`src/rtl/ram_access_scheduler_pkg.sv`:
```
// ram_access_scheduler_pkg
// Shared definitions for the RAM access scheduler and its port multiplexer.
// Holds the default RAM geometry (also used by the IO side) and the job
// phase encoding, which is visible externally on the Phase output.
package ram_access_scheduler_pkg;

    localparam int ADDRESS_WIDTH_DEFAULT = 13;
    localparam int DATA_WIDTH_DEFAULT    = 64;

    // Job phases. The numeric values are architectural: they appear on Phase.
    // TURN_LS and TURN_SS are the dead turnaround cycles between RAM owners.
    typedef enum logic [2:0] {
        IDLE    = 3'd0,
        LOAD    = 3'd1,
        TURN_LS = 3'd2,
        SOLVE   = 3'd3,
        TURN_SS = 3'd4,
        SEND    = 3'd5,
        DONE    = 3'd6
    } state_t;

endpackage

```
`src/rtl/ram_access_scheduler_ram_port_mux.sv`:
```
// ram_port_mux
// Purely combinational selector that hands the shared RAM ports (one write,
// two read) to whichever requester owns them in the current phase.
// Ports:
//   i_state                      registered job phase
//   i_io_*                       loader write port and sender read addresses
//   i_solver_*                   solver write port and read addresses
//   o_ram_*                      muxed RAM write port and read addresses
module ram_port_mux
    import ram_access_scheduler_pkg::*;
#(
    parameter int ADDRESS_WIDTH = ADDRESS_WIDTH_DEFAULT,
    parameter int DATA_WIDTH    = DATA_WIDTH_DEFAULT
) (
    input  state_t                   i_state,
    input  logic                     i_io_wr_en,
    input  logic [ADDRESS_WIDTH-1:0] i_io_addr_wr,
    input  logic [DATA_WIDTH-1:0]    i_io_data_wr,
    input  logic [ADDRESS_WIDTH-1:0] i_io_addr_rd_a,
    input  logic [ADDRESS_WIDTH-1:0] i_io_addr_rd_b,
    input  logic                     i_solver_wr_en,
    input  logic [ADDRESS_WIDTH-1:0] i_solver_addr_wr,
    input  logic [DATA_WIDTH-1:0]    i_solver_data_wr,
    input  logic [ADDRESS_WIDTH-1:0] i_solver_addr_rd_a,
    input  logic [ADDRESS_WIDTH-1:0] i_solver_addr_rd_b,
    output logic                     o_ram_wr_en,
    output logic [ADDRESS_WIDTH-1:0] o_ram_addr_wr,
    output logic [DATA_WIDTH-1:0]    o_ram_data_wr,
    output logic [ADDRESS_WIDTH-1:0] o_ram_addr_rd_a,
    output logic [ADDRESS_WIDTH-1:0] o_ram_addr_rd_b
);

    // Everything defaults to zero so that a non-owner's write enable can never
    // reach the RAM; turnaround, idle and done phases drive an all-zero bus.
    always_comb begin
        o_ram_wr_en     = 1'b0;
        o_ram_addr_wr   = '0;
        o_ram_data_wr   = '0;
        o_ram_addr_rd_a = '0;
        o_ram_addr_rd_b = '0;
        case (i_state)
            LOAD: begin
                o_ram_wr_en   = i_io_wr_en;
                o_ram_addr_wr = i_io_addr_wr;
                o_ram_data_wr = i_io_data_wr;
            end
            SOLVE: begin
                o_ram_wr_en     = i_solver_wr_en;
                o_ram_addr_wr   = i_solver_addr_wr;
                o_ram_data_wr   = i_solver_data_wr;
                o_ram_addr_rd_a = i_solver_addr_rd_a;
                o_ram_addr_rd_b = i_solver_addr_rd_b;
            end
            SEND: begin
                o_ram_addr_rd_a = i_io_addr_rd_a;
                o_ram_addr_rd_b = i_io_addr_rd_b;
            end
            default: ;
        endcase
    end

endmodule

```
`src/rtl/ram_access_scheduler.sv`:
```
// ram_access_scheduler
// Sequences one ODE job through load, solve and send, owns the shared RAM
// ports and raises the job-level handshakes.
// Ports:
//   CLK, RST                      clock (rising edge), async active-low reset
//   Load_Process                  job request level; dropping it aborts a job
//   Done_Loading/Solver_Done/
//   Done_Sending                  per-phase completion inputs
//   IO_*, Solver_*                requester-side RAM ports
//   RAM_*                         muxed RAM ports
//   Solver_Start                  one-cycle pulse during TURN_LS
//   Sending_Enable                high throughout SEND
//   Done_Processing               high throughout DONE
//   Timeout_Error                 sticky until the next job enters LOAD
//   Phase                         current phase encoding
module ram_access_scheduler
    import ram_access_scheduler_pkg::*;
#(
    parameter int ADDRESS_WIDTH  = ADDRESS_WIDTH_DEFAULT,
    parameter int DATA_WIDTH     = DATA_WIDTH_DEFAULT,
    parameter int TIMEOUT_CYCLES = 65535,
    parameter int CNT_WIDTH      = 16
) (
    input  logic                     CLK,
    input  logic                     RST,
    input  logic                     Load_Process,
    input  logic                     Done_Loading,
    input  logic                     Solver_Done,
    input  logic                     Done_Sending,
    input  logic                     IO_WR_Enable,
    input  logic [ADDRESS_WIDTH-1:0] IO_Address_WR,
    input  logic [DATA_WIDTH-1:0]    IO_Data_WR,
    input  logic [ADDRESS_WIDTH-1:0] IO_Address_RD_A,
    input  logic [ADDRESS_WIDTH-1:0] IO_Address_RD_B,
    input  logic                     Solver_WR_Enable,
    input  logic [ADDRESS_WIDTH-1:0] Solver_Address_WR,
    input  logic [DATA_WIDTH-1:0]    Solver_Data_WR,
    input  logic [ADDRESS_WIDTH-1:0] Solver_Address_RD_A,
    input  logic [ADDRESS_WIDTH-1:0] Solver_Address_RD_B,
    output logic                     RAM_WR_Enable,
    output logic [ADDRESS_WIDTH-1:0] RAM_Address_WR,
    output logic [DATA_WIDTH-1:0]    RAM_Data_WR,
    output logic [ADDRESS_WIDTH-1:0] RAM_Address_RD_A,
    output logic [ADDRESS_WIDTH-1:0] RAM_Address_RD_B,
    output logic                     Solver_Start,
    output logic                     Sending_Enable,
    output logic                     Done_Processing,
    output logic                     Timeout_Error,
    output logic [2:0]               Phase
);

    // Counter value seen during the last permitted cycle of an active phase.
    localparam logic [CNT_WIDTH-1:0] LAST_COUNT = CNT_WIDTH'(TIMEOUT_CYCLES - 1);

    state_t                 r_state;
    state_t                 w_nextState;
    logic [CNT_WIDTH-1:0]   r_count;
    logic                   r_timeoutError;
    logic                   w_active;
    logic                   w_phaseDone;
    logic                   w_timeout;

    // Phase register.
    always_ff @(posedge CLK or negedge RST) begin
        if (!RST) begin
            r_state <= IDLE;
        end else begin
            r_state <= w_nextState;
        end
    end

    // Next-phase logic. Abort has the last word so that dropping the job
    // request never raises an error, and a done input on the final permitted
    // cycle beats the timeout because the timeout only fires when done is low.
    always_comb begin
        w_nextState = r_state;
        w_active    = 1'b0;
        w_phaseDone = 1'b0;
        w_timeout   = 1'b0;
        case (r_state)
            IDLE:    if (Load_Process) w_nextState = LOAD;
            LOAD: begin
                w_active    = 1'b1;
                w_phaseDone = Done_Loading;
                if (Done_Loading) w_nextState = TURN_LS;
            end
            TURN_LS: w_nextState = SOLVE;
            SOLVE: begin
                w_active    = 1'b1;
                w_phaseDone = Solver_Done;
                if (Solver_Done) w_nextState = TURN_SS;
            end
            TURN_SS: w_nextState = SEND;
            SEND: begin
                w_active    = 1'b1;
                w_phaseDone = Done_Sending;
                if (Done_Sending) w_nextState = DONE;
            end
            DONE:    if (!Load_Process) w_nextState = IDLE;
            default: w_nextState = IDLE;
        endcase
        if (w_active && !w_phaseDone && (r_count == LAST_COUNT)) begin
            w_nextState = IDLE;
            w_timeout   = 1'b1;
        end
        if (!Load_Process && (r_state != IDLE) && (r_state != DONE)) begin
            w_nextState = IDLE;
            w_timeout   = 1'b0;
        end
    end

    // Cycles spent in the current phase; restarts on every phase change and
    // only advances while a requester is doing work.
    always_ff @(posedge CLK or negedge RST) begin
        if (!RST) begin
            r_count <= '0;
        end else if (w_nextState != r_state) begin
            r_count <= '0;
        end else if (w_active) begin
            r_count <= r_count + CNT_WIDTH'(1);
        end
    end

    // Sticky timeout flag, cleared only when a fresh job starts loading.
    always_ff @(posedge CLK or negedge RST) begin
        if (!RST) begin
            r_timeoutError <= 1'b0;
        end else if (w_timeout) begin
            r_timeoutError <= 1'b1;
        end else if ((r_state == IDLE) && (w_nextState == LOAD)) begin
            r_timeoutError <= 1'b0;
        end
    end

    ram_port_mux #(
        .ADDRESS_WIDTH (ADDRESS_WIDTH),
        .DATA_WIDTH    (DATA_WIDTH)
    ) u_ram_port_mux (
        .i_state            (r_state),
        .i_io_wr_en         (IO_WR_Enable),
        .i_io_addr_wr       (IO_Address_WR),
        .i_io_data_wr       (IO_Data_WR),
        .i_io_addr_rd_a     (IO_Address_RD_A),
        .i_io_addr_rd_b     (IO_Address_RD_B),
        .i_solver_wr_en     (Solver_WR_Enable),
        .i_solver_addr_wr   (Solver_Address_WR),
        .i_solver_data_wr   (Solver_Data_WR),
        .i_solver_addr_rd_a (Solver_Address_RD_A),
        .i_solver_addr_rd_b (Solver_Address_RD_B),
        .o_ram_wr_en        (RAM_WR_Enable),
        .o_ram_addr_wr      (RAM_Address_WR),
        .o_ram_data_wr      (RAM_Data_WR),
        .o_ram_addr_rd_a    (RAM_Address_RD_A),
        .o_ram_addr_rd_b    (RAM_Address_RD_B)
    );

    assign Solver_Start    = (r_state == TURN_LS);
    assign Sending_Enable  = (r_state == SEND);
    assign Done_Processing = (r_state == DONE);
    assign Timeout_Error   = r_timeoutError;
    assign Phase           = r_state;

endmodule

```
`config.mk`:
```
export PLATFORM = asap7
export DESIGN_NAME = ram_access_scheduler
export DESIGN_NICKNAME = d
export VERILOG_FILES = /design/src/rtl/ram_access_scheduler_pkg.sv /design/src/rtl/ram_access_scheduler_ram_port_mux.sv /design/src/rtl/ram_access_scheduler.sv
export SDC_FILE = /design/constraint.sdc
export NUM_CORES = 1
export LEC_CHECK = 0
export BUFFER_PORTS_ARGS = -buffer_cell BUFx4_ASAP7_75t_R
export CAP_MARGIN = 10
export CELL_PAD_IN_SITES_DETAIL_PLACEMENT = 1
export CELL_PAD_IN_SITES_GLOBAL_PLACEMENT = 2
export CORE_ASPECT_RATIO = 0.6
export CORE_MARGIN = 1.5
export CORE_UTILIZATION = 19
export CORNER = WC
export DETAILED_ROUTE_END_ITERATION = 6
export GPL_TIMING_DRIVEN = 0
export PLACE_DENSITY_LB_ADDON = 0.08
export RECOVER_POWER = 25
export SETUP_SLACK_MARGIN = 2.0
export SLEW_MARGIN = 30
export SYNTH_ARGS = -nofsm -noshare
export SYNTH_HDL_FRONTEND = slang
export SYNTH_SLANG_ARGS = --single-unit
```
`constraint.sdc`:
```
# times in ps, capacitances in fF
create_clock -name CLK -period 770 [get_ports CLK]
set_input_delay 154 -clock CLK [delete_from_list [all_inputs] [get_ports CLK]]
set_output_delay 154 -clock CLK [all_outputs]
set_load 5 [all_outputs]
```
==> out/results.ini <==
[worst_setup_path]
max_stage_delay_ps=102
critPathKind=reg2out
crit_top_cell=BUFx2
path_cells=BUFx12f -> BUFx2 -> AND3x1 -> BUFx2 -> BUFx2 -> AO32x1 -> BUFx2 -> BUFx4
critPathTopFamily=buffers and inverters
path_buf_inv=6
worstPathRequired_ps=616
cp-start-kind=flop
path_max_fanout=10
critPathSlowestCell=DFFASRHQNx1
endpoint_kind=output pin
cp_data_arrival_time_ps=580

[sta]
timing_worst_slew_pin_value_ps=145
hold_ws_ps=86.5
skew_ps=4.02
setup_violations=0
fin_crit_sh_pct=95.3
worst_slack_ps=36.3
max_freq_mhz=1360
slew_viol_final=0
max_slew_margin_pct=54.8
fin_crit_ps=734
tns_ps=0
hold_violations=0
rsz0062_at_grt=false

[cells_and_area]
final_common_cell=BUFx4
fin_util_pct=37.0
regArea_um2=7.58
fillers=1348
syn2layout_area_growth_pct=89.3
antenna_cells=0
fin_cells=790
drive_above_1_share_pct=73.2
layout.nets=923
final_cell_mix=BUFx4 (326), BUFx2 (142), AO32x1 (104)
multi_input_area_um2=21.5

[die]
die_w_um=21.9
dieArea_um2=314
initial_utilization_pct=19.5
core_um2=209
num_rows=41
chipHeight_um=14.3
pin_count=325

[detailed_routing]
wl_mm=2.41
dr.pass1.iters=4
drtIter0Drc=101
detail-route-antenna-nets=0
drc_errors=0
wl_m4_um=418
wl_m2_um=803
wl_per_cell_um=3.05
wl_m3_um=941
vias=5415
drt-vias-per-instance=6.85

[yosys]
synth_cell_types=33
synth_seq_cells=20
yosys_warnings=1
syn_inst=361
synthesis.area_um2=40.7
yosysSeqAreaShare_pct=18.6
avgSynthCellArea_um2=0.113

[place]
portBuffers=324
finalWeightedCongestion=0.587
dp.final_hpwl_mm=2.12
preCtsSetupSlack_ps=116
dp_cells=786

[global_routing]
grt_start_max_net_pins=21
overflow=0
grt_usage_pct=8.83
grt_pass1_wl_mm=3.43
grt_pass1_vias=5318

[power_and_ir_drop]
vdd_drop_max_v=0.00146
powerDensity_mw_per_mm2=6330
p_leak_uw=1.24

[hold_path]
hold_class=reg2reg

[cts]
clock-sinks=20
cts.root.buffer_cell=BUFx4
cts_buffer_depth=2
cts.clk_slew.worst_paths_ps=37
cts_setup_buffers=0
holdBufCountCts=0
htree_num_levels=1
cts_resized=0
insertion_delay_ps=77
cts_tree=built
cts_made_buffers=3

[flow_run]
cap_viol_max_count=0

[run_status]
status=finished clean

[power breakdown]
group / switching [uW] / leakage (uW) / total [uW] / internal [uW]
Sequential: 2.69 / 0.0371 / 21.0 / 18.3
Clock: 8.38 / 0.00601 / 14.3 / 5.96
Combinational: 236 / 1.19 / 453 / 216
[registers in the layout, summed over array words and instances, names as in the netlist]
signal / count
r_count: 16
Timeout_Error: 1
Phase: 3
[Yosys cell counts]
cell type      n  area (um^2)
AO221x1        1        0.146
AO21x1         6        0.525
AND3x2         8        0.816
OA33x2         1        0.146
AO22x1         1        0.131
BUFx6f         2        0.292
AND2x2         6        0.525
XNOR2x1        1        0.175
XOR2x2         8         1.28
BUFx12f        2        0.525
OAI21x1        8        0.933
NOR2x1         3        0.262
OA21x2         3        0.306
NOR2x2         1        0.146
AND3x1         3        0.262
TIEHIx1        1       0.0437
BUFx8          1        0.175
AO32x1       104         12.1
OR4x2          4        0.467
DFFASRHQNx1   20         7.58
OR4x1          3        0.306
OA31x2         1        0.219
OR2x4          1        0.117
INVx2          2        0.117
OR3x1         10        0.875
AND4x2         9         1.05
AOI21x1        1        0.117
NAND2x1        3        0.262
INVx3          1       0.0729
INVx1          3        0.131
OA211x2        2        0.233
AOI22x1        1        0.146
BUFx2        140         10.2
[final cells by class]
| cell class | count | share of cell area, % |
|---|---|---|
| repair buffers | 324 | 42.9 |
| tie cells | 20 | 1.13 |
| clock inverters | 1 | 0.0946 |
| well taps | 82 | 3.10 |
| multi-input cells | 189 | 27.9 |
| plain buffers | 145 | 14.3 |
| clock buffers | 3 | 0.397 |
| inverters | 6 | 0.397 |
| flip-flops and latches | 20 | 9.83 |
[layer usage]
layer / GRT usage (%) / vias up / part of all wire [%]
M1: - / 2002 / -
M2: 16.5 / 2775 / 33
M3: 14.7 / 460 / 39
M4: 7.74 / 178 / 17
M5: 5.22 / 0 / 10
M6: 0 / 0 / 0
M7: 0 / - / 0
[final timing paths]
path,start,end,depth (start not counted),slack [ps]
worst max-delay path,Phase[2]$_DFF_PN0_,RAM_Data_WR[37],8,36
min in group asynchronous,RST,r_count[13]$_DFFE_PN0P_,1,90
worst min register to register,Timeout_Error$_DFFE_PN0P_,Timeout_Error$_DFFE_PN0P_,1,87
worst max register to register,Phase[1]$_DFF_PN0_,r_count[15]$_DFFE_PN0P_,10,131
max in group asynchronous,RST,Timeout_Error$_DFFE_PN0P_,1,642
worst min-delay path,Timeout_Error$_DFFE_PN0P_,Timeout_Error$_DFFE_PN0P_,1,87
[logic make-up after synthesis]
kind of cell	count (synthesis)	synth area share, %
buf+inv	151	28.3
simple gates	51	12.5
xor+xnor	9	3.58
flops	20	18.6
compound gates	129	36.9
other cells	1	0.107
[stage by stage]
| stage | total power (uW) | area, um^2 |
|---|---|---|
| CTS | 496 | 77.4 |
| global placement | 479 | 77.0 |
| detailed placement | 481 | 77.0 |
| global route | 509 | 77.1 |
| finish | 488 | 77.1 |
| floorplan | 325 | 41.6 |
Power figures use the tool's default switching activity.
